--- config.mk ---
export PLATFORM = asap7
export DESIGN_NAME = stack_cntrl_mc
export DESIGN_NICKNAME = d
export VERILOG_FILES = /design/src/rtl/stack_pkg.sv /design/src/rtl/stack_ctx_state.sv /design/src/rtl/stack_cntrl_mc.sv
export SDC_FILE = /design/constraint.sdc
export NUM_CORES = 1
export LEC_CHECK = 0
export BUFFER_PORTS_ARGS = -buffer_cell BUFx3_ASAP7_75t_R
export CORE_MARGIN = 2
export CORE_UTILIZATION = 30
export CORNER = BC
export DETAILED_ROUTE_END_ITERATION = 8
export MAX_ROUTING_LAYER = M5
export PLACE_DENSITY = 0.5
export SLEW_MARGIN = 20
export SYNTH_ARGS = -nofsm -noshare
export SYNTH_HDL_FRONTEND = slang
export SYNTH_SLANG_ARGS = --single-unit
--- constraint.sdc ---
# times in ps, capacitances in fF
create_clock -name clk -period 350 [get_ports clk]
set_input_delay 17.5 -clock clk [delete_from_list [all_inputs] [get_ports clk]]
set_output_delay 17.5 -clock clk [all_outputs]
set_load 0.5 [all_outputs]
--- src/rtl/stack_pkg.sv ---
// Shared types and helpers for the multi-context stack controller.
// op_t names the per-cycle stack operation; ctx_w derives the context index width.
package stack_pkg;

   typedef enum logic [2:0] {
      OP_NOP,
      OP_PUSH,
      OP_POP,
      OP_REPLACE,
      OP_BYPASS
   } op_t;

   // A single context still needs a one-bit index.
   function automatic int ctx_w(input int n);
      return (n > 1) ? $clog2(n) : 1;
   endfunction

endpackage

--- src/rtl/stack_ctx_state.sv ---
// Occupancy state of one stack context.
// Ports: clk, arst_n, inc/dec/clr controls, cnt (current count),
// empty_r/full_r (registered flags derived from the next count).
module stack_ctx_state #(
   parameter int DEPTH = 8,
   parameter int CNT_W = $clog2(DEPTH + 1)
) (
   input  logic             clk,
   input  logic             arst_n,
   input  logic             inc,
   input  logic             dec,
   input  logic             clr,
   output logic [CNT_W-1:0] cnt,
   output logic             empty_r,
   output logic             full_r
);

   logic [CNT_W-1:0] cnt_d, cnt_q;
   logic             empty_d, empty_q;
   logic             full_d, full_q;

   // clr has priority; the controller never asserts inc and dec together.
   always_comb begin
      cnt_d = cnt_q;
      if (clr) begin
         cnt_d = '0;
      end else if (inc) begin
         cnt_d = cnt_q + CNT_W'(1);
      end else if (dec) begin
         cnt_d = cnt_q - CNT_W'(1);
      end
      empty_d = (cnt_d == '0);
      full_d  = (cnt_d == CNT_W'(DEPTH));
   end

   always_ff @(posedge clk or negedge arst_n) begin
      if (!arst_n) begin
         cnt_q   <= '0;
         empty_q <= 1'b1;
         full_q  <= 1'b0;
      end else begin
         cnt_q   <= cnt_d;
         empty_q <= empty_d;
         full_q  <= full_d;
      end
   end

   assign cnt     = cnt_q;
   assign empty_r = empty_q;
   assign full_r  = full_q;

endmodule

--- src/rtl/stack_cntrl_mc.sv ---
// Multi-context LIFO controller over one shared single-port read-first memory.
// Ports: clk, arst_n, push/pop/flush/err_clr requests in; memory enables/address,
// bypass, occupancy, per-context empty/full and sticky error flags out.
module stack_cntrl_mc
   import stack_pkg::*;
#(
   parameter int CTX_N = 4,
   parameter int DEPTH = 8,
   localparam int CTX_W  = ctx_w(CTX_N),
   localparam int PTR_W  = $clog2(DEPTH),
   localparam int CNT_W  = $clog2(DEPTH + 1),
   localparam int ADDR_W = CTX_W + PTR_W
) (
   input  logic              clk,
   input  logic              arst_n,
   input  logic [CTX_W-1:0]  i_ctx,
   input  logic              i_push,
   input  logic              i_pop,
   input  logic              i_flush,
   input  logic [CTX_W-1:0]  i_flush_ctx,
   input  logic              i_err_clr,
   output logic              o_mem_wen,
   output logic              o_mem_ren,
   output logic [ADDR_W-1:0] o_mem_addr,
   output logic              o_bypass,
   output logic [CNT_W-1:0]  o_count,
   output logic [CTX_N-1:0]  o_empty_r,
   output logic [CTX_N-1:0]  o_full_r,
   output logic              o_err_ovf_r,
   output logic              o_err_unf_r
);

   logic [CNT_W-1:0] cnt_arr [CTX_N];
   logic [CTX_N-1:0] inc, dec, clr;
   logic [CNT_W-1:0] c;
   logic             ctx_ok;
   logic             flush_hit;
   logic             c_empty, c_full;
   logic             set_ovf, set_unf;
   op_t              op;
   logic             err_ovf_d, err_ovf_q;
   logic             err_unf_d, err_unf_q;

   for (genvar g = 0; g < CTX_N; g++) begin : g_ctx
      stack_ctx_state #(
         .DEPTH (DEPTH),
         .CNT_W (CNT_W)
      ) u_ctx (
         .clk     (clk),
         .arst_n  (arst_n),
         .inc     (inc[g]),
         .dec     (dec[g]),
         .clr     (clr[g]),
         .cnt     (cnt_arr[g]),
         .empty_r (o_empty_r[g]),
         .full_r  (o_full_r[g])
      );
   end

   // Select the targeted context; an index beyond CTX_N-1 is ignored.
   always_comb begin
      c      = '0;
      ctx_ok = 1'b0;
      for (int k = 0; k < CTX_N; k++) begin
         if (CTX_W'(k) == i_ctx) begin
            ctx_ok = 1'b1;
            c      = cnt_arr[k];
         end
      end
   end

   assign c_empty   = (c == '0);
   assign c_full    = (c == CNT_W'(DEPTH));
   assign flush_hit = i_flush && (i_flush_ctx == i_ctx);

   // A flush of the same context swallows the whole push/pop request.
   always_comb begin
      op      = OP_NOP;
      set_ovf = 1'b0;
      set_unf = 1'b0;
      if (ctx_ok && !flush_hit) begin
         unique case (1'b1)
            (i_push && i_pop): op = c_empty ? OP_BYPASS : OP_REPLACE;
            (i_push && !i_pop): begin
               if (c_full) set_ovf = 1'b1;
               else        op      = OP_PUSH;
            end
            (i_pop && !i_push): begin
               if (c_empty) set_unf = 1'b1;
               else         op      = OP_POP;
            end
            default: op = OP_NOP;
         endcase
      end
   end

   // Replace reads and writes the top slot; read-first returns old data.
   always_comb begin
      o_mem_wen  = (op == OP_PUSH) || (op == OP_REPLACE);
      o_mem_ren  = (op == OP_POP) || (op == OP_REPLACE);
      o_bypass   = (op == OP_BYPASS);
      o_mem_addr = '0;
      unique case (op)
         OP_PUSH:
            o_mem_addr = {i_ctx, c[PTR_W-1:0]};
         OP_POP, OP_REPLACE:
            o_mem_addr = {i_ctx, c[PTR_W-1:0] - PTR_W'(1)};
         default:
            o_mem_addr = '0;
      endcase
   end

   always_comb begin
      inc = '0;
      dec = '0;
      clr = '0;
      for (int k = 0; k < CTX_N; k++) begin
         if (CTX_W'(k) == i_ctx) begin
            inc[k] = (op == OP_PUSH);
            dec[k] = (op == OP_POP);
         end
         clr[k] = i_flush && (CTX_W'(k) == i_flush_ctx);
      end
   end

   // A new error beats a coincident clear.
   assign err_ovf_d = set_ovf || (err_ovf_q && !i_err_clr);
   assign err_unf_d = set_unf || (err_unf_q && !i_err_clr);

   always_ff @(posedge clk or negedge arst_n) begin
      if (!arst_n) begin
         err_ovf_q <= 1'b0;
         err_unf_q <= 1'b0;
      end else begin
         err_ovf_q <= err_ovf_d;
         err_unf_q <= err_unf_d;
      end
   end

   assign o_count     = c;
   assign o_err_ovf_r = err_ovf_q;
   assign o_err_unf_r = err_unf_q;

endmodule

--- asap7_excerpts/config.mk ---
# From asap7/config.mk (excerpt)
# The design's config.mk overrides what is set with ?=.
export DONT_USE_CELLS          = *x1p*_ASAP7* *xp*_ASAP7*
export DONT_USE_CELLS          += SDF* ICG*
export IO_PLACER_H             ?= M4
export IO_PLACER_V             ?= M5
export PLACE_DENSITY ?= 0.60
export MIN_ROUTING_LAYER       ?= M2
export MIN_CLK_ROUTING_LAYER   ?= M4
export MAX_ROUTING_LAYER       ?= M7
--- asap7_excerpts/tech.lef ---
# From asap7/lef/asap7_tech_1x_201209.lef (excerpt)
LAYER M2
  TYPE ROUTING ;
  DIRECTION HORIZONTAL ;
  WIDTH 0.018 ;
  PITCH 0.045 0.036 ;
END M2
LAYER M3
  TYPE ROUTING ;
  DIRECTION VERTICAL ;
  PITCH 0.036 ;
  WIDTH 0.018 ;
END M3
LAYER M4
  TYPE ROUTING ;
  DIRECTION HORIZONTAL ;
  PITCH 0.048 ;
  WIDTH 0.024 ;
END M4
LAYER M5
  TYPE ROUTING ;
  DIRECTION VERTICAL ;
  PITCH 0.048 ;
  WIDTH 0.024 ;
END M5
LAYER M6
  TYPE ROUTING ;
  DIRECTION HORIZONTAL ;
  PITCH 0.064 ;
  WIDTH 0.032 ;
END M6
LAYER M7
  TYPE ROUTING ;
  DIRECTION VERTICAL ;
  PITCH 0.064 ;
  WIDTH 0.032 ;
  TYPE ROUTING ;
  DIRECTION VERTICAL ;
END M7
# From asap7/lef/asap7sc7p5t_28_R_1x_220121a.lef (excerpt)
SITE asap7sc7p5t
  CLASS CORE ;
  SIZE 0.054 BY 0.270 ;
END asap7sc7p5t
--- asap7_excerpts/setRC.tcl ---
# From asap7/setRC.tcl (excerpt)
# kohm/um and fF/um, for estimates until the routed wires are extracted.
set_layer_rc -layer M2 -resistance 4.62311E-02 -capacitance 1.84542E-01
set_layer_rc -layer M3 -resistance 3.63251E-02 -capacitance 1.53955E-01
set_layer_rc -layer M4 -resistance 2.03083E-02 -capacitance 1.89434E-01
set_layer_rc -layer M5 -resistance 1.93005E-02 -capacitance 1.71593E-01
set_layer_rc -layer M6 -resistance 1.18619E-02 -capacitance 1.76146E-01
set_layer_rc -layer M7 -resistance 1.25311E-02 -capacitance 1.47030E-01
set_wire_rc -signal -resistance 3.23151E-02 -capacitance 1.73323E-01
set_wire_rc -clock -resistance 5.13971E-02 -capacitance 1.44549E-01
--- asap7_excerpts/cells.lib ---
/* Excerpt of the cell library that the flow read, with its values unchanged. It holds, for a
   selection of cell families, the type with the most total area after synthesis (run 1). Some cells
   of the worst setup path after synthesis (run 1) are included. Delay tables are given for some
   arcs of that path. Units and nominal conditions, the same in each file, are given once. Other
   cells, attributes and tables are omitted. */
/* asap7/lib/NLDM/asap7sc7p5t_INVBUF_RVT_FF_nldm_220122.lib.gz */
library (asap7sc7p5t_INVBUF_RVT_FF_nldm_211120) {
  delay_model : table_lookup;
  capacitive_load_unit (1,ff);
  leakage_power_unit : "1pW";
  time_unit : "1ps";
  voltage_unit : "1V";
  nom_temperature : 0;
  nom_voltage : 0.77;
  operating_conditions (PVT_0P77V_0C) {
    process : 1;
    temperature : 0;
    voltage : 0.77;
  }
  lu_table_template (delay_template_7x7_x1) {
    variable_1 : input_net_transition;
    variable_2 : total_output_net_capacitance;
  }
  cell (INVx1_ASAP7_75t_R) {
    area : 0.04374;
    leakage_power () {
      value : 32.6162;
    }
    pin (Y) {
      direction : output;
      function : "!A";
      max_capacitance : 46.08;
      timing () {
        related_pin : "A";
        timing_sense : negative_unate;
        timing_type : combinational;
        cell_fall (delay_template_7x7_x1) {
          index_1 ("5, 10, 20, 40, 80, 160, 320");
          index_2 ("0.72, 1.44, 2.88, 5.76, 11.52, 23.04, 46.08");
          values ( \
            "4.69356, 6.37879, 9.72935, 16.3992, 29.7051, 56.2699, 109.458", \
            "5.91043, 7.93671, 11.3697, 17.9746, 31.2557, 57.8164, 110.967", \
            "7.4414, 10.1602, 14.3589, 21.2492, 34.4354, 61.0358, 114.182", \
            "9.35102, 13.0167, 18.6943, 27.2499, 40.9069, 67.4718, 120.526", \
            "11.6061, 16.525, 24.021, 35.6269, 53.035, 80.1167, 133.667", \
            "14.0438, 20.6049, 30.6629, 45.8437, 69.4384, 104.651, 159.314", \
            "15.9662, 24.7547, 38.2493, 58.9832, 90.5531, 137.12, 207.424" \
          );
        }
      }
    }
    pin (A) {
      direction : input;
      capacitance : 0.683716;
    }
  }
}
/* asap7/lib/NLDM/asap7sc7p5t_OA_RVT_FF_nldm_211120.lib.gz */
library (asap7sc7p5t_OA_RVT_FF_nldm_211120) {
  lu_table_template (delay_template_7x7_x1) {
    variable_1 : input_net_transition;
    variable_2 : total_output_net_capacitance;
  }
  cell (OA211x2_ASAP7_75t_R) {
    area : 0.11664;
    leakage_power () {
      value : 109.87;
    }
    pin (Y) {
      direction : output;
      function : "(A1 * B * C) + (A2 * B * C)";
      max_capacitance : 92.16;
    }
    pin (A1) {
      direction : input;
      capacitance : 0.541166;
    }
    pin (A2) {
      direction : input;
      capacitance : 0.570419;
    }
    pin (B) {
      direction : input;
      capacitance : 0.437017;
    }
    pin (C) {
      direction : input;
      capacitance : 0.447261;
    }
  }
  cell (OAI21x1_ASAP7_75t_R) {
    area : 0.11664;
    pin (Y) {
      direction : output;
      function : "(!A1 * !A2) + (!B)";
      max_capacitance : 46.08;
      timing () {
        related_pin : "A2";
        timing_sense : negative_unate;
        timing_type : combinational;
        cell_rise (delay_template_7x7_x1) {
          index_1 ("5, 10, 20, 40, 80, 160, 320");
          index_2 ("0.72, 1.44, 2.88, 5.76, 11.52, 23.04, 46.08");
          values ( \
            "7.62249, 9.5004, 13.1941, 20.5259, 35.1274, 64.3086, 122.646", \
            "8.79694, 10.7015, 14.4116, 21.754, 36.3768, 65.5727, 123.861", \
            "10.6223, 12.7978, 16.8088, 24.1873, 38.8103, 68.0325, 126.366", \
            "13.2696, 15.9262, 20.5735, 28.794, 43.4584, 72.717, 131.206", \
            "17.2274, 20.5181, 26.2519, 36.0986, 52.9224, 82.4706, 140.835", \
            "23.354, 27.4966, 34.5892, 46.7621, 66.4664, 100.974, 160.968", \
            "32.9131, 38.2257, 47.4283, 62.7154, 87.3468, 128.026, 197.173" \
          );
        }
      }
    }
    pin (A1) {
      direction : input;
      capacitance : 1.23921;
    }
    pin (A2) {
      direction : input;
      capacitance : 1.07892;
    }
    pin (B) {
      direction : input;
      capacitance : 1.37889;
    }
  }
}
/* asap7/lib/NLDM/asap7sc7p5t_SIMPLE_RVT_FF_nldm_211120.lib.gz */
library (asap7sc7p5t_SIMPLE_RVT_FF_nldm_250407) {
  cell (AND2x2_ASAP7_75t_R) {
    area : 0.08748;
    cell_leakage_power : 91.3895;
    leakage_power () {
      value : 91.3895;
    }
    pin (Y) {
      direction : output;
      function : "(A * B)";
      max_capacitance : 92.16;
    }
    pin (A) {
      direction : input;
      capacitance : 0.565527;
    }
    pin (B) {
      direction : input;
      capacitance : 0.577011;
    }
  }
  cell (XNOR2x2_ASAP7_75t_R) {
    area : 0.16038;
    cell_leakage_power : 154.365;
    leakage_power () {
      value : 154.365;
    }
    pin (Y) {
      direction : output;
      function : "(A * B) + (!A * !B)";
      max_capacitance : 92.16;
    }
    pin (A) {
      direction : input;
      capacitance : 1.08224;
    }
    pin (B) {
      direction : input;
      capacitance : 1.01434;
    }
  }
}
/* asap7/lib/NLDM/asap7sc7p5t_SEQ_RVT_FF_nldm_220123.lib */
library (asap7sc7p5t_SEQ_RVT_FF_nldm_220123) {
  cell (DFFASRHQNx1_ASAP7_75t_R) {
    area : 0.37908;
    leakage_power () {
      value : 190.671;
    }
    pin (QN) {
      direction : output;
      function : "IQN";
      max_capacitance : 46.08;
    }
    pin (CLK) {
      direction : input;
      capacitance : 0.503152;
    }
    pin (D) {
      direction : input;
      capacitance : 0.623429;
    }
    pin (RESETN) {
      direction : input;
      capacitance : 0.802909;
    }
    pin (SETN) {
      direction : input;
      capacitance : 1.16446;
    }
    ff (IQN,IQNN) {
      clear : "!SETN";
      clocked_on : "CLK";
      next_state : "!D";
      preset : "!RESETN";
    }
  }
}
=== Word level (Yosys, flattened, before mapping) ===
Index checks and enable logic that the tools add are counted.

* Flip-flop bits (word level): 26
* Output and inout port bits: 22

* $add $sub $neg: 9
* Eq/ne operators: 16
* Muxes and demuxes: 40
* Reductions and logical operators: 27

{| class="wikitable"
|+ Operators with widths
! cell !! count
|-
| two-way mux 4 bit || 16
|-
| == test 4 bit, second input constant || 5
|-
| zero test 4 bit || 5
|-
| two-way mux 1 bit || 19
|-
| adder 4 x 1 -> 4 bit, second input constant || 4
|-
| subtractor 4 x 1 -> 4 bit, second input constant || 4
|-
| logical AND 1 bit || 11
|-
| one-hot mux 5 bit (2 select lines) || 1
|-
| one-hot mux 3 bit (3 select lines) || 1
|-
| == test 2 bit, first input constant || 4
|-
| == test 3 x 2 -> 1 bit, second input constant || 2
|-
| two-way mux 3 bit || 2
|-
| == test 1 x 2 -> 1 bit, first input constant || 2
|-
| zero test 1 bit || 4
|-
| zero test 2 bit || 2
|-
| logical OR 1 bit || 4
|-
| == test 3 x 1 -> 1 bit, second input constant || 1
|-
| == test 3 bit, second input constant || 1
|-
| subtractor 3 x 1 -> 3 bit, second input constant || 1
|-
| == test 2 bit || 1
|-
| two-way mux 2 bit || 1
|-
| OR reduction 2 bit || 1
|}

=== Longest topological paths before layout ===
Gate-level depths: netlist (run 1).

* Depth after elaboration: 15
* Gate-level depth with buffers: 11
* Mapped depth without buffers: 9

=== Cells and area by module ===
Synthesis (run 1) repeated with hierarchy kept, for this count alone.

* Cells, all modules: 264
* Area total of the unflattened synthesis: 33.228 sq um

{| class="wikitable"
|+ By module, submodules not included
! module !! times used !! cells each !! area an instance (sq um) !! seq. area each (sq um)
|-
| stack_ctx_state || 4 || 44 || 5.876 || 2.274
|-
| stack_cntrl_mc || 1 || 88 || 9.725 || 0.758
|}

=== Least setup slack after synthesis (run 1) ===
No wires, ideal clock.

* Path type: flip-flop to flip-flop
* From: register g_ctx[2].u_ctx.cnt_q[0]
* To: register g_ctx[0].u_ctx.full_q
* Data arrival time: 243.8 ps
* Data required time: 335.2 ps
* Path slack: 91.4 ps
* Cell stages (with the launch flop): 11
* Path buffers: 2
* Clock period less this slack: 258.6 ps
* Cells stage by stage: DFFASRHQNx1 -> INVx1 -> OA211x2 -> OR4x1 -> BUFx6f -> OA21x2 -> BUFx6f -> AO22x1 -> XNOR2x1 -> OAI21x1 -> AND3x2

* Cells in the longest elaborated chain, start to end: 12

{| class="wikitable"
|+ Ends and longest elaborated chain
! element !! line !! source
|-
| start, declared || stack_ctx_state.sv:18 || <nowiki>logic [CNT_W-1:0] cnt_d, cnt_q;</nowiki>
|-
| start signal, assigned || stack_ctx_state.sv:42 || <nowiki>cnt_q <= cnt_d;</nowiki>
|-
| two-way mux 4 bit (*) (2 in a row) || stack_cntrl_mc.sv:65 || <nowiki>if (CTX_W'(k) == i_ctx) begin</nowiki>
|-
| == test 4 bit or zero test 4 bit (tied branches) || stack_cntrl_mc.sv:73, stack_cntrl_mc.sv:72 ||
|-
| two-way mux 1 bit (tied with other cells) || stack_cntrl_mc.sv:85 || <nowiki>if (c_full) set_ovf = 1'b1;</nowiki>
|-
| one-hot mux 3 bit (3 select lines) (*) || stack_cntrl_mc.sv:82 || <nowiki>unique case (1'b1)</nowiki>
|-
| two-way mux 3 bit (*) || stack_cntrl_mc.sv:81 || <nowiki>if (ctx_ok && !flush_hit) begin</nowiki>
|-
| == test 3 x 2 -> 1 bit || stack_cntrl_mc.sv:120 || <nowiki>dec[k] = (op == OP_POP);</nowiki>
|-
| two-way mux 1 bit || stack_cntrl_mc.sv:118 || <nowiki>if (CTX_W'(k) == i_ctx) begin</nowiki>
|-
| two-way mux 4 bit || stack_ctx_state.sv:29 || <nowiki>end else if (dec) begin</nowiki>
|-
| two-way mux 4 bit (*) || stack_ctx_state.sv:27 || <nowiki>end else if (inc) begin</nowiki>
|-
| two-way mux 4 bit (*) || stack_ctx_state.sv:25 || <nowiki>if (clr) begin</nowiki>
|-
| == test 4 bit (*) || stack_ctx_state.sv:33 || <nowiki>full_d = (cnt_d == CNT_W'(DEPTH));</nowiki>
|-
| via g_ctx[0].u_ctx.full_d || stack_ctx_state.sv:20 || <nowiki>logic full_d, full_q;</nowiki>
|-
| end signal, assigned || stack_ctx_state.sv:44 || <nowiki>full_q <= full_d;</nowiki>
|-
| end, declared || stack_ctx_state.sv:20 ||
|}

The timed path passes the listed nets; every way through them passes the cells marked *.

=== Worst setup path after layout (run 1) ===
* From: register g_ctx[1].u_ctx.cnt_q[0]
* To: output o_mem_addr[1]

* Cells in the longest elaborated chain, start to end: 10

{| class="wikitable"
|+ Ends and longest elaborated chain
! element !! line !! source
|-
| start, declared || stack_ctx_state.sv:18 ||
|-
| start signal, assigned || stack_ctx_state.sv:42 ||
|-
| two-way mux 4 bit (*) (3 in a row) || stack_cntrl_mc.sv:65 ||
|-
| == test 4 bit or zero test 4 bit (tied branches) || stack_cntrl_mc.sv:73, stack_cntrl_mc.sv:72 ||
|-
| two-way mux 1 bit (tied with other cells) || stack_cntrl_mc.sv:85 ||
|-
| one-hot mux 3 bit (3 select lines) || stack_cntrl_mc.sv:82 ||
|-
| two-way mux 3 bit || stack_cntrl_mc.sv:81 ||
|-
| == test 3 x 2 -> 1 bit || stack_cntrl_mc.sv:103 || <nowiki>unique case (op)</nowiki>
|-
| OR reduction 2 bit || stack_cntrl_mc.sv:103 ||
|-
| one-hot mux 5 bit (2 select lines) (*) || stack_cntrl_mc.sv:103 ||
|-
| end, declared || stack_cntrl_mc.sv:24 || <nowiki>output logic [ADDR_W-1:0] o_mem_addr,</nowiki>
|}

Every way passes the cells marked *; elsewhere a longest branch is shown, timed or not.

=== The excerpt's cells in the synthesized netlist (run 1) ===
{| class="wikitable"
|+ Instances and area
! cell !! count !! area (sq um)
|-
| DFFASRHQNx1 || 26 || 9.856
|-
| AND2x2 || 19 || 1.662
|-
| INVx1 || 38 || 1.662
|-
| XNOR2x2 || 10 || 1.604
|-
| OA211x2 || 11 || 1.283
|-
| OAI21x1 || 4 || 0.467
|-
| other types (32) || 129 || 13.764
|-
| total || 237 || 30.297
|}

=== Worst setup path after synthesis (run 1), arc by arc ===
No wires, ideal clock.

* Path type: flip-flop to flip-flop
* Clock arrival at the launching flip-flop: 0.0 ps

{| class="wikitable"
|+ Arcs
! cell !! arc !! transitions !! slew at the input (ps) !! fanout !! load capacitance (fF) !! cell delay (ps) !! output arrival (ps)
|-
| DFFASRHQNx1 || CLK to QN || rise to rise || 0.0 || 5 || 4.13 || 49.0 || 49.0
|-
| INVx1 || A to Y || rise to fall || 34.6 || 4 || 2.37 || 15.6 || 64.6
|-
| OA211x2 || A2 to Y || fall to fall || 19.4 || 2 || 1.20 || 26.0 || 90.6
|-
| OR4x1 || D to Y || fall to fall || 10.7 || 1 || 1.33 || 28.8 || 119.4
|-
| BUFx6f || A to Y || fall to fall || 13.1 || 8 || 6.73 || 16.4 || 135.8
|-
| OA21x2 || A1 to Y || fall to fall || 9.2 || 5 || 3.23 || 20.9 || 156.7
|-
| BUFx6f || A to Y || fall to fall || 12.7 || 10 || 6.31 || 16.1 || 172.7
|-
| AO22x1 || A1 to Y || fall to fall || 8.9 || 1 || 1.70 || 22.3 || 195.0
|-
| XNOR2x1 || B to Y || fall to fall || 12.8 || 2 || 1.66 || 17.5 || 212.5
|-
| OAI21x1 || A2 to Y || fall to rise || 15.2 || 2 || 1.09 || 10.8 || 223.3
|-
| AND3x2 || C to Y || rise to rise || 14.6 || 1 || 0.62 || 20.5 || 243.8
|}

* Data arrival time: 243.8 ps
* Data required time: 335.2 ps
* Path slack: 91.4 ps

==> results.txt, run 1 <==
----------------------------------------------------
[STA]
  Slew at the pin closest to its max-slew limit ... 74.6 ps
  Total count of max-transition violations in the final report ... 0
  Final clock skew ... 4.40 ps
  Post-Route Hold Slack ... 3.90 ps
  Number of hold violations in the final report ... 0
  Min Tclk post-route ... 308 ps
  Worst path setup slack after routing ... 41.5 ps
  Crit share post-route ... 0.881
  Unrepaired setup endpoints after global routing ... no
  Total negative slack ... 0 ps
  Final setup viols ... 0
  FMAX ... 3.24 GHz
  Relative slew slack ... 0.767

[Yosys]
  Post-Synthesis Cell Area ... 30.3 um^2
  Average size of a mapped cell ... 0.128 um^2
  Number of distinct standard cells referenced by the synthesized netlist ... 38
  Top cells by count, synth ... INVx1_ASAP7_75t_R, DFFASRHQNx1_ASAP7_75t_R, AND2x2_ASAP7_75t_R
  Number of synthesized register bits ... 26
  Synthesized instance count ... 237
  Proportion of synthesized chip area in sequential cells ... 0.325
  Most area-hungry cell type in the Yosys netlist ... DFFASRHQNx1_ASAP7_75t_R
  Warnings from Yosys ... 1
  Biggest area contributors in the synthesized netlist ... DFFASRHQNx1_ASAP7_75t_R, AND2x2_ASAP7_75t_R, INVx1_ASAP7_75t_R
  Share of the synthesized area in the top cell type ... 0.325
  Top FF cell, synth ... DFFASRHQNx1_ASAP7_75t_R
  Proportion of synthesized flip-flops having asynchronous set or reset ... 1.00
  Most repeated cell in the gate-level netlist after synthesis ... INVx1_ASAP7_75t_R

[Drt]
  Via/cell ratio ... 5.88
  Post-route antenna net violation count ... 0
  Final Routed Wirelength ... between 500 and 600 um
  Number of iterations in the first detailed-routing pass ... 4
  Number of violations reported at the end of detailed-routing iteration 0 ... 68
  Length of routed wiring on M2 ... 268 um
  DR top layer ... M5
  Routed length per instance ... 1.67 um
  Number of design rule violations left after detail routing ... 0
  Vias ... between 2k and 2.5k
  M3 wire length ... 254 um
  M4 routed WL ... 46 um

[Cells and area]
  Non-filler cells, final ... 353
  Ratio of cells with drive above 1 in the final layout ... 0.384
  Number of inserted diodes ... 0
  FF+latch area ... 9.86 um^2
  Synthesis-to-layout area growth ... 14.0%
  Number of nets in the finished design ... roughly 290
  Area of the multi-input gates ... 16.3 um^2
  Filler cells ... 513

[Global route]
  Vias in the first global route ... 1930
  First-pass GRT wire length ... approximately 940 um
  Remaining global-route overflow ... 0
  Total GRT Usage ... 0.0474
  Pin count of the biggest net entering global routing ... 27

[Setup path]
  CP Capture Type ... output port
  Critical path cell sequence ... NAND2x1, OA211x2, OR4x1, OA31x2, AO21x1, AO32x1, BUFx3
  Crit-path slowest cell ... DFFASRHQNx1_ASAP7_75t_R
  Arrival time reported for the critical path endpoint ... 291 ps
  Largest driver fanout on the critical path ... 17
  Type of origin of the critical path ... register
  Req. time, crit path ... 333 ps
  Category of the most critical setup path ... register to output port
  Crit-path max cell delay ... 68 ps

[Placement]
  Pre-CTS setup slack ... 61.8 ps
  Instance count after placement with tap cells included ... around 340
  RD Place Congestion ... 0.595
  HPWL after DPL ... 453 um
  Port Buffer Count ... 31

[Clock network]
  Quantity of gates resized following cts ... 0
  Maximum clock path buffer count ... 2
  Count of buffers added by post-CTS timing repair for setup ... 0
  Count of hold-fix buffers inserted at cts ... 6
  Clock network latency to the later pin of the worst-skew pair ... 38 ps
  Clock sink total ... 26
  CTS tree ... built
  Root buffer cell ... BUFx2_ASAP7_75t_R
  Number of H-tree levels ... 1
  CTS clk-pin slew, worst paths ... between 30 and 40 ps
  Number of clock buffers inserted by TritonCTS ... 3

[Floorplanning]
  Core outline area ... 97.1 um^2
  Ports ... 32
  Chip width ... 14.0 um
  Initial Util ... 0.312
  Number of rows in the core area ... 36
  Die height ... 14.0 um
  Die area ... 197 um^2

[Power]
  Clock network fraction of design power ... 0.074
  Power Dens Cells ... between 15000 and 20000 nW/um^2
  LEAKAGE ... 0.0191 uW
  Worst supply voltage drop on vdd ... 2980 uV
  Design internal power ... around 370 uW
  Share of power burned in registers ... 0.373
  Combinational fraction of design power ... 0.553
  Total power ... between 500 and 600 uW
  Switching pwr ... 226 uW
  Share of total power consumed by net switching ... 0.378

[Worst hold path]
  Worst Hold Class ... input port to register

[Flow run]
  Number of maximum-capacitance constraint violations ... 0

[Status]
  Status ... finished clean

----------------------------------------------------
## routing by layer
metal,track usage,vias to the layer above
M2,0.0925,1158
M3,0.0646,78
M1,-,828
M5,0.0127,0
M4,0.00861,10
M7,-,-
M6,-,0
## final timing paths
kind / depth (start not counted) / endpoint / from / slack, ps
worst max-delay path: 7 / o_mem_addr[1] / g_ctx[1].u_ctx.cnt[0] / 42
worst max register to register: 9 / g_ctx[0].u_ctx.full_r / g_ctx[1].u_ctx.cnt[0] / 53
worst min register to register: 2 / o_err_ovf_r / o_err_ovf_r / 48
max in group asynchronous: 5 / g_ctx[0].u_ctx.cnt[0] / arst_n / 288
min in group asynchronous: 4 / g_ctx[3].u_ctx.empty_r / arst_n / 6
worst min-delay path: 3 / g_ctx[1].u_ctx.cnt[2] / i_flush / 4
## final cells by class
type,count,share of cell area
tap,72,0.0608
tie,26,0.0329
inverter,40,0.0515
timing repair buffer,37,0.0912
sequential,26,0.285
multi-input combinational,149,0.472
clock buffer,3,0.00633
## metrics by stage
stage          instance area [um^2]   util
6_report                       34.5  0.356
3_3_place_gp                   33.9  0.349
4_1_cts                        34.5  0.356
2_1_floorplan                  31.4      -
5_1_grt                        34.5  0.356
3_5_place_dp                   33.9  0.349
## cells in the final DEF (no fill, tap or decap), drive strengths merged
master / count
OA31: 1
AO32: 6
TIEHI: 26
OA211: 11
NOR3: 1
OR5: 1
DFFASRHQN: 26
INV: 40
OAI21: 4
AND5: 1
BUF: 40
AO21: 9
OA21: 10
OR4: 4
AO22: 5
AOI211: 1
NOR2: 11
XNOR2: 16
AND4: 6
NAND2: 10
AND3: 18
AND2: 20
OR2: 4
XOR2: 4
OR3: 6
## cell families (layout without fill, tap and decap cells)
family | count (synthesis) | count (layout) | synth area share
simple gates | 82 | 82 | 0.254
xor+xnor | 20 | 20 | 0.109
compound gates | 47 | 47 | 0.176
other cells | 1 | 26 | 0.00144
buf+inv | 61 | 80 | 0.135
flops | 26 | 26 | 0.325
## state kept, by name, summed over array words and instances (netlist names)
register,cells
g_ctx.u_ctx.empty_r,4
g_ctx.u_ctx.cnt,16
g_ctx.u_ctx.full_r,4
o_err_ovf_r,1
o_err_unf_r,1
## power groups by stage
stage	clock [uW]	combinational (uW)	sequential, uW
6_report	44.5	331	223
5_1_grt	49.2	350	227
4_1_cts	46.8	335	224
3_5_place_dp	0	332	227
3_3_place_gp	0	333	227
2_1_floorplan	0	309	208
## worst max-delay path, delay by kind of cell (launching register included)
| family | cells | cell delay [ps] |
|---|---|---|
| buffers and inverters | 1 | 13 |
| DFF | 1 | 68 |
| AOI/OAI and AO/OA | 4 | 109 |
| and+or+nand+nor | 2 | 54 |
No activity file was read; power rests on OpenSTA's default activity.
==> run 2: changes to the inputs <==
--- a/config.mk
+++ b/config.mk
@@ -6,12 +6,14 @@
 export NUM_CORES = 1
 export LEC_CHECK = 0
 export BUFFER_PORTS_ARGS = -buffer_cell BUFx3_ASAP7_75t_R
+export CELL_PAD_IN_SITES_DETAIL_PLACEMENT = 0
+export CELL_PAD_IN_SITES_GLOBAL_PLACEMENT = 2
 export CORE_MARGIN = 2
 export CORE_UTILIZATION = 30
 export CORNER = BC
 export DETAILED_ROUTE_END_ITERATION = 8
 export MAX_ROUTING_LAYER = M5
-export PLACE_DENSITY = 0.5
+export PLACE_DENSITY = 0.69
 export SLEW_MARGIN = 20
 export SYNTH_ARGS = -nofsm -noshare
 export SYNTH_HDL_FRONTEND = slang
==> results.txt, run 2 (synthesized netlist as in run 1, its figures left out) <==
----------------------------------------------------
[Drt]
  M3 wire length ... 258 um (+1.6%)
  Number of iterations in the first detailed-routing pass ... 2 (-2)
  Number of design rule violations left after detail routing ... 0 (unchanged)
  M4 routed WL ... 31 um (-33%)
  Length of routed wiring on M2 ... 298 um (+11%)
  Post-route antenna net violation count ... 0 (unchanged)
  Via/cell ratio ... 5.72 (-2.6%)
  Vias ... 2020 (-2.6%)
  Final Routed Wirelength ... 606 um (+3.1%)
  Number of violations reported at the end of detailed-routing iteration 0 ... 39 (-43%)
  Routed length per instance ... 1.72 um (+3.1%)

[Placement]
  Port Buffer Count ... 31 (unchanged)
  Instance count after placement with tap cells included ... 344 (unchanged)
  HPWL after DPL ... 463 um (+2.1%)
  RD Place Congestion ... 0.594 (-0.10%)
  Pre-CTS setup slack ... 60.0 ps (-1.83 ps)

[Setup path]
  Count of cell instances traversed by the critical path ... 9 (+2)
  Critical path cell sequence ... NAND2x1, OA211x2, OR4x1, OA21x2, AND2x2, INVx1, AND3x1, AO21x1, BUFx3
  Worst setup startpoint ... g_ctx[1].u_ctx.cnt[0]
  Capturing point of the worst reg2reg path ... g_ctx[0].u_ctx.full_r
  Crit-path max cell delay ... 68 ps (about the same)
  Cell type group with the largest total delay on the critical path ... simple AND/OR/NAND/NOR gates
  Req. time, crit path ... 333 ps (about the same)
  Arrival time reported for the critical path endpoint ... 289 ps (-2 ps)
  Type of origin of the critical path ... register
  Flop2flop setup slack ... 53 ps (about the same)
  Launch instance of the worst register-to-register path ... g_ctx[1].u_ctx.cnt[0]
  Capturing instance or port of the critical path ... o_mem_addr[2]
  CP Capture Type ... output port
  Crit-path slowest cell ... DFFASRHQNx1_ASAP7_75t_R
  Count of buffer and inverter cells on the critical path ... 2 (+1)
  Depth of the most critical reg-to-reg path ... 9 (unchanged)
  Largest driver fanout on the critical path ... 8 (-9)
  Category of the most critical setup path ... register to output port

[Clock network]
  Maximum clock path buffer count ... 2 (unchanged)
  Number of clock buffers inserted by TritonCTS ... 3 (unchanged)
  Clock network latency to the later pin of the worst-skew pair ... 38 ps (about the same)
  Number of H-tree levels ... 1 (unchanged)
  Count of hold-fix buffers inserted at cts ... 6 (unchanged)
  Count of buffers added by post-CTS timing repair for setup ... 0 (unchanged)
  Clock sink total ... 26 (unchanged)
  CTS tree ... built
  Quantity of gates resized following cts ... 0 (unchanged)
  Root buffer cell ... BUFx2_ASAP7_75t_R
  CTS clk-pin slew, worst paths ... 34 ps (about the same)

[Worst hold path]
  Worst Hold Class ... input port to register

[Floorplanning]
  Core outline area ... 97.1 um^2 (unchanged)
  Ports ... 32 (unchanged)
  Initial Util ... 0.312 (unchanged)
  Die area ... 197 um^2 (unchanged)
  Die height ... 14.0 um (unchanged)
  Chip width ... 14.0 um (unchanged)
  Number of rows in the core area ... 36 (unchanged)

[STA]
  Number of hold violations in the final report ... 0 (unchanged)
  Final clock skew ... 4.50 ps (+0.0949 ps)
  Total count of max-transition violations in the final report ... 0 (unchanged)
  Crit share post-route ... 0.876 (-0.00553)
  Relative slew slack ... 0.770 (+0.00318)
  Unrepaired setup endpoints after global routing ... no
  FMAX ... 3.26 GHz (+0.63%)
  Total negative slack ... 0 ps (unchanged)
  Post-Route Hold Slack ... 3.22 ps (-0.673 ps)
  Min Tclk post-route ... 307 ps (-1.93 ps)
  Worst path setup slack after routing ... 43.5 ps (+1.93 ps)
  Final setup viols ... 0 (unchanged)
  Slew at the pin closest to its max-slew limit ... 73.6 ps (-1.02 ps)

[Power]
  Combinational fraction of design power ... 0.553 (about the same)
  Share of total power consumed by net switching ... 0.381 (+0.00245)
  Share of power burned in registers ... 0.371 (-0.002)
  Switching pwr ... 229 uW (+1.1%)
  Power Dens Cells ... 17400 nW/um^2 (+0.40%)
  Worst supply voltage drop on vdd ... 2540 uV (-15%)
  Design internal power ... 372 uW (about the same)
  Total power ... 601 uW (+0.40%)
  LEAKAGE ... 0.0191 uW (unchanged)
  Clock network fraction of design power ... 0.076 (+0.002)

[Global route]
  Total GRT Usage ... 0.0486 (+0.00118)
  Pin count of the biggest net entering global routing ... 27 (unchanged)
  Remaining global-route overflow ... 0 (unchanged)
  First-pass GRT wire length ... 955 um (+1.3%)
  Vias in the first global route ... 1954 (+1.2%)

[Cells and area]
  Synthesis-to-layout area growth ... 14.0% (unchanged)
  Number of inserted diodes ... 0 (unchanged)
  Number of nets in the finished design ... 293 (unchanged)
  Commonest non-fill, non-tap cell in the layout ... INVx1_ASAP7_75t_R
  Non-filler cells, final ... 353 (unchanged)
  Ratio of cells with drive above 1 in the final layout ... 0.384 (unchanged)
  Commonest cells after routing, fill and taps aside ... INVx1_ASAP7_75t_R, BUFx3_ASAP7_75t_R, DFFASRHQNx1_ASAP7_75t_R, TIEHIx1_ASAP7_75t_R, AND2x2_ASAP7_75t_R
  Flip-flop count of the largest register, all copies and words added ... 16 (unchanged)

[Flow run]
  Number of maximum-capacitance constraint violations ... 0 (unchanged)

[Status]
  Status ... finished clean

----------------------------------------------------
==> run 2: through the flow <==
step                cell area [um^2]  utilization
global route                    34.5        0.356
finish                          34.5        0.356
CTS                             34.5        0.356
floorplan                       31.4            -
detailed placement              33.9        0.349
global placement                33.9        0.349
==> run 2: worst min-delay path by stage <==
stage	start	to	slack, ps	depth (start not counted)
floorplan	arst_n	g_ctx[0].u_ctx.empty_r	-8	0
global placement	arst_n	g_ctx[0].u_ctx.cnt[3]	26	1
detailed placement	arst_n	g_ctx[0].u_ctx.cnt[3]	26	1
CTS	i_flush	g_ctx[1].u_ctx.cnt[2]	3	3
global route	i_flush	g_ctx[1].u_ctx.cnt[2]	2	3
finish	i_flush	g_ctx[1].u_ctx.cnt[2]	3	3
==> run 2: power groups by stage <==
| stage | clock [uW] | sequential [uW] | combinational (uW) |
|---|---|---|---|
| floorplan | 0 | 208 | 309 |
| global placement | 0 | 227 | 334 |
| detailed placement | 0 | 227 | 333 |
| CTS | 47.2 | 224 | 336 |
| global route | 49.9 | 227 | 350 |
| finish | 45.9 | 223 | 332 |
==> run 2: final cells by class <==
| type | instances | area (um^2) |
|---|---|---|
| Fill cell | 522 | 62.6 |
| Multi-Input combinational cell | 149 | 16.3 |
| Sequential cell | 26 | 9.86 |
| Timing Repair Buffer | 37 | 3.15 |
| Tap cell | 72 | 2.10 |
| Inverter | 40 | 1.78 |
| Tie cell | 26 | 1.14 |
| Clock buffer | 3 | 0.219 |
==> run 2: metal layers <==
metal / part of all wire / vias up / GRT usage
M1: - / 828 / -
M2: 0.49 / 1124 / 0.0950
M3: 0.43 / 55 / 0.0667
M4: 0.051 / 13 / 0.0104
M5: 0.028 / 0 / 0.0105
M6: 0 / 0 / -
M7: 0 / - / -
==> run 2: worst register-to-register path, delay by kind of cell, from the launching register on <==
family	cells	stage delay, ps
AOI/OAI and AO/OA	3	102
buffers and inverters	1	6
DFF	1	68
xor gates and xnor gates	1	16
and+or+nand+nor	4	93
==> run 3: changes to the inputs <==
--- a/config.mk
+++ b/config.mk
@@ -13,7 +13,7 @@
 export CORNER = BC
 export DETAILED_ROUTE_END_ITERATION = 8
 export MAX_ROUTING_LAYER = M5
-export PLACE_DENSITY = 0.69
+export PLACE_DENSITY = 0.79
 export SLEW_MARGIN = 20
 export SYNTH_ARGS = -nofsm -noshare
 export SYNTH_HDL_FRONTEND = slang
==> results.txt, run 3 (synthesized netlist as in run 1, its figures left out) <==
----------------------------------------------------
[Status]
  Status ... finished clean

[Power]
  Design internal power ... 374 uW (+0.50%)
  Combinational fraction of design power ... 0.549 (-0.004)
  Worst supply voltage drop on vdd ... 3000 uV (+18%)
  Clock network fraction of design power ... 0.084 (+0.008)
  Share of total power consumed by net switching ... 0.382 (+0.00145)
  Total power ... 605 uW (+0.74%)
  Switching pwr ... 231 uW (+1.1%)
  Power Dens Cells ... 17500 nW/um^2 (+0.32%)
  LEAKAGE ... 0.0192 uW (+0.48%)
  Share of power burned in registers ... 0.367 (-0.004)

[STA]
  Post-Route Hold Slack ... 1.73 ps (-1.50 ps)
  Total negative slack ... 0 ps (unchanged)
  Min Tclk post-route ... 309 ps (+2.41 ps)
  Number of hold violations in the final report ... 0 (unchanged)
  Crit share post-route ... 0.883 (+0.00690)
  Slew at the pin closest to its max-slew limit ... 79.8 ps (+6.15 ps)
  Worst path setup slack after routing ... 41.1 ps (-2.41 ps)
  Total count of max-transition violations in the final report ... 0 (unchanged)
  Final clock skew ... 4.01 ps (-0.490 ps)
  Relative slew slack ... 0.751 (-0.0192)
  FMAX ... 3.24 GHz (-0.78%)
  Final setup viols ... 0 (unchanged)
  Unrepaired setup endpoints after global routing ... no

[Setup path]
  Critical path cell sequence ... NAND2x1, OA211x2, OR4x1, OA21x2, AND2x2, INVx1, AND3x1, AO21x1, BUFx3
  CP Capture Type ... output port
  Flop2flop setup slack ... 57 ps (+4 ps)
  Req. time, crit path ... 333 ps (about the same)
  Capturing point of the worst reg2reg path ... g_ctx[3].u_ctx.full_r
  Largest driver fanout on the critical path ... 8 (unchanged)
  Crit-path max cell delay ... 68 ps (about the same)
  Type of origin of the critical path ... register
  Launch instance of the worst register-to-register path ... g_ctx[1].u_ctx.cnt[0]
  Category of the most critical setup path ... register to output port
  Depth of the most critical reg-to-reg path ... 8 (-1)
  Arrival time reported for the critical path endpoint ... 291 ps (+2 ps)
  Crit-path slowest cell ... DFFASRHQNx1_ASAP7_75t_R

[Clock network]
  Clock network latency to the later pin of the worst-skew pair ... 39 ps (about the same)
  Number of clock buffers inserted by TritonCTS ... 3 (unchanged)
  CTS tree ... built
  CTS clk-pin slew, worst paths ... 36 ps (+2 ps)
  Number of H-tree levels ... 1 (unchanged)
  Maximum clock path buffer count ... 2 (unchanged)
  Clock sink total ... 26 (unchanged)
  Root buffer cell ... BUFx2_ASAP7_75t_R
  Quantity of gates resized following cts ... 0 (unchanged)

[Drt]
  Final Routed Wirelength ... 606 um (unchanged)
  M3 wire length ... 276 um (+7.0%)
  Number of iterations in the first detailed-routing pass ... 4 (+2)
  Number of design rule violations left after detail routing ... 0 (unchanged)
  M4 routed WL ... 35 um (+13%)
  Post-route antenna net violation count ... 0 (unchanged)
  Vias ... 2084 (+3.2%)
  Via/cell ratio ... 5.87 (+2.6%)
  Number of violations reported at the end of detailed-routing iteration 0 ... 52 (+33%)
  Length of routed wiring on M2 ... 289 um (-3.0%)
  Routed length per instance ... 1.71 um (-0.56%)
  DR top layer ... M5

[Worst hold path]
  Critical hold path startpoint ... i_flush
  Worst Hold Class ... input port to register
  Endpoint of the worst hold path ... g_ctx[1].u_ctx.cnt[2]
  Min-Delay Path Depth ... 3 (unchanged)

[Cells and area]
  Number of nets in the finished design ... 294 (+0.34%)
  Commonest cells after routing, fill and taps aside ... INVx1_ASAP7_75t_R, BUFx3_ASAP7_75t_R, DFFASRHQNx1_ASAP7_75t_R, TIEHIx1_ASAP7_75t_R, AND2x2_ASAP7_75t_R
  Number of inserted diodes ... 0 (unchanged)
  Flip-flop count of the largest register, all copies and words added ... 16 (unchanged)
  Commonest non-fill, non-tap cell in the layout ... INVx1_ASAP7_75t_R
  Ratio of cells with drive above 1 in the final layout ... 0.389 (+0.00435)
  Synthesis-to-layout area growth ... 14.5%

[Placement]
  RD Place Congestion ... 0.604 (+1.7%)
  HPWL after DPL ... 457 um (-1.3%)
  Pre-CTS setup slack ... 62.7 ps (+2.69 ps)
  Port Buffer Count ... 31 (unchanged)

[Floorplanning]
  Die height ... 14.0 um (unchanged)
  Ports ... 32 (unchanged)
  Initial Util ... 0.312 (unchanged)
  Chip width ... 14.0 um (unchanged)
  Number of rows in the core area ... 36 (unchanged)
  Core outline area ... 97.1 um^2 (unchanged)
  Die area ... 197 um^2 (unchanged)

[Global route]
  First-pass GRT wire length ... 969 um (+1.5%)
  Total GRT Usage ... 0.0490 (+0.000416)
  Vias in the first global route ... 1945 (-0.46%)
  Remaining global-route overflow ... 0 (unchanged)
  Pin count of the biggest net entering global routing ... 27 (unchanged)

[Flow run]
  Number of maximum-capacitance constraint violations ... 0 (unchanged)

----------------------------------------------------
==> run 3: cell count changes in the layout (fill, tap and decap cells not counted), sizes merged <==
cell / change
BUF: +1
INV: +1
==> run 3: through the flow <==
step / utilization / instances / cell area, um^2
2_1_floorplan: - / 262 / 31.4
3_3_place_gp: 0.349 / 344 / 33.9
3_5_place_dp: 0.349 / 344 / 33.9
4_1_cts: 0.356 / 354 / 34.6
5_1_grt: 0.357 / 355 / 34.7
6_report: 0.357 / 355 / 34.7
==> run 3: layout make-up <==
class | count | area, um^2
Clock buffer | 3 | 0.219
Clock inverter | 1 | 0.0729
Fill cell | 500 | 62.4
Inverter | 40 | 1.78
Multi-Input combinational cell | 149 | 16.3
Sequential cell | 26 | 9.86
Tap cell | 72 | 2.10
Tie cell | 26 | 1.14
Timing Repair Buffer | 38 | 3.22
==> run 3: worst max-delay path by stage <==
stage	from	to	slack, ps
after floorplan	g_ctx[2].u_ctx.cnt[0]	g_ctx[0].u_ctx.full_r	91
after global placement	g_ctx[1].u_ctx.cnt[0]	g_ctx[0].u_ctx.full_r	64
after detailed placement	g_ctx[2].u_ctx.cnt[0]	g_ctx[0].u_ctx.full_r	63
after CTS	g_ctx[1].u_ctx.cnt[0]	o_mem_addr[2]	40
after global routing	g_ctx[1].u_ctx.cnt[0]	o_mem_addr[2]	29
final	g_ctx[1].u_ctx.cnt[0]	o_mem_addr[2]	41
==> run 3: what timing repair did <==
item	4_1_cts	5_1_grt
setup endpoints to repair	0	0
hold endpoints to repair	28	1
hold buffers	6	1
setup buffers	0	0
==> run 3: routing by layer <==
| metal | vias up | GRT usage |
|---|---|---|
| M1 | 831 | - |
| M2 | 1176 | 0.0956 |
| M3 | 68 | 0.0692 |
| M4 | 9 | 0.0130 |
| M5 | 0 | 0.00574 |
| M6 | 0 | - |
| M7 | - | - |
==> run 3: power by group through the flow <==
stage / registers [uW] / clock network (uW) / logic, uW
after global routing: 228 / 56.8 / 350
after global placement: 226 / 0 / 332
final: 222 / 50.9 / 332
after floorplan: 208 / 0 / 309
after detailed placement: 227 / 0 / 333
after CTS: 223 / 52.6 / 336
==> run 3: critical path, delay by kind of cell, from the launching register on <==
family / cells / cell delay, ps
buffers and inverters: 2 / 24
AO/OA/AOI/OAI: 3 / 65
flip-flops: 1 / 68
AND/OR/NAND/NOR: 4 / 92
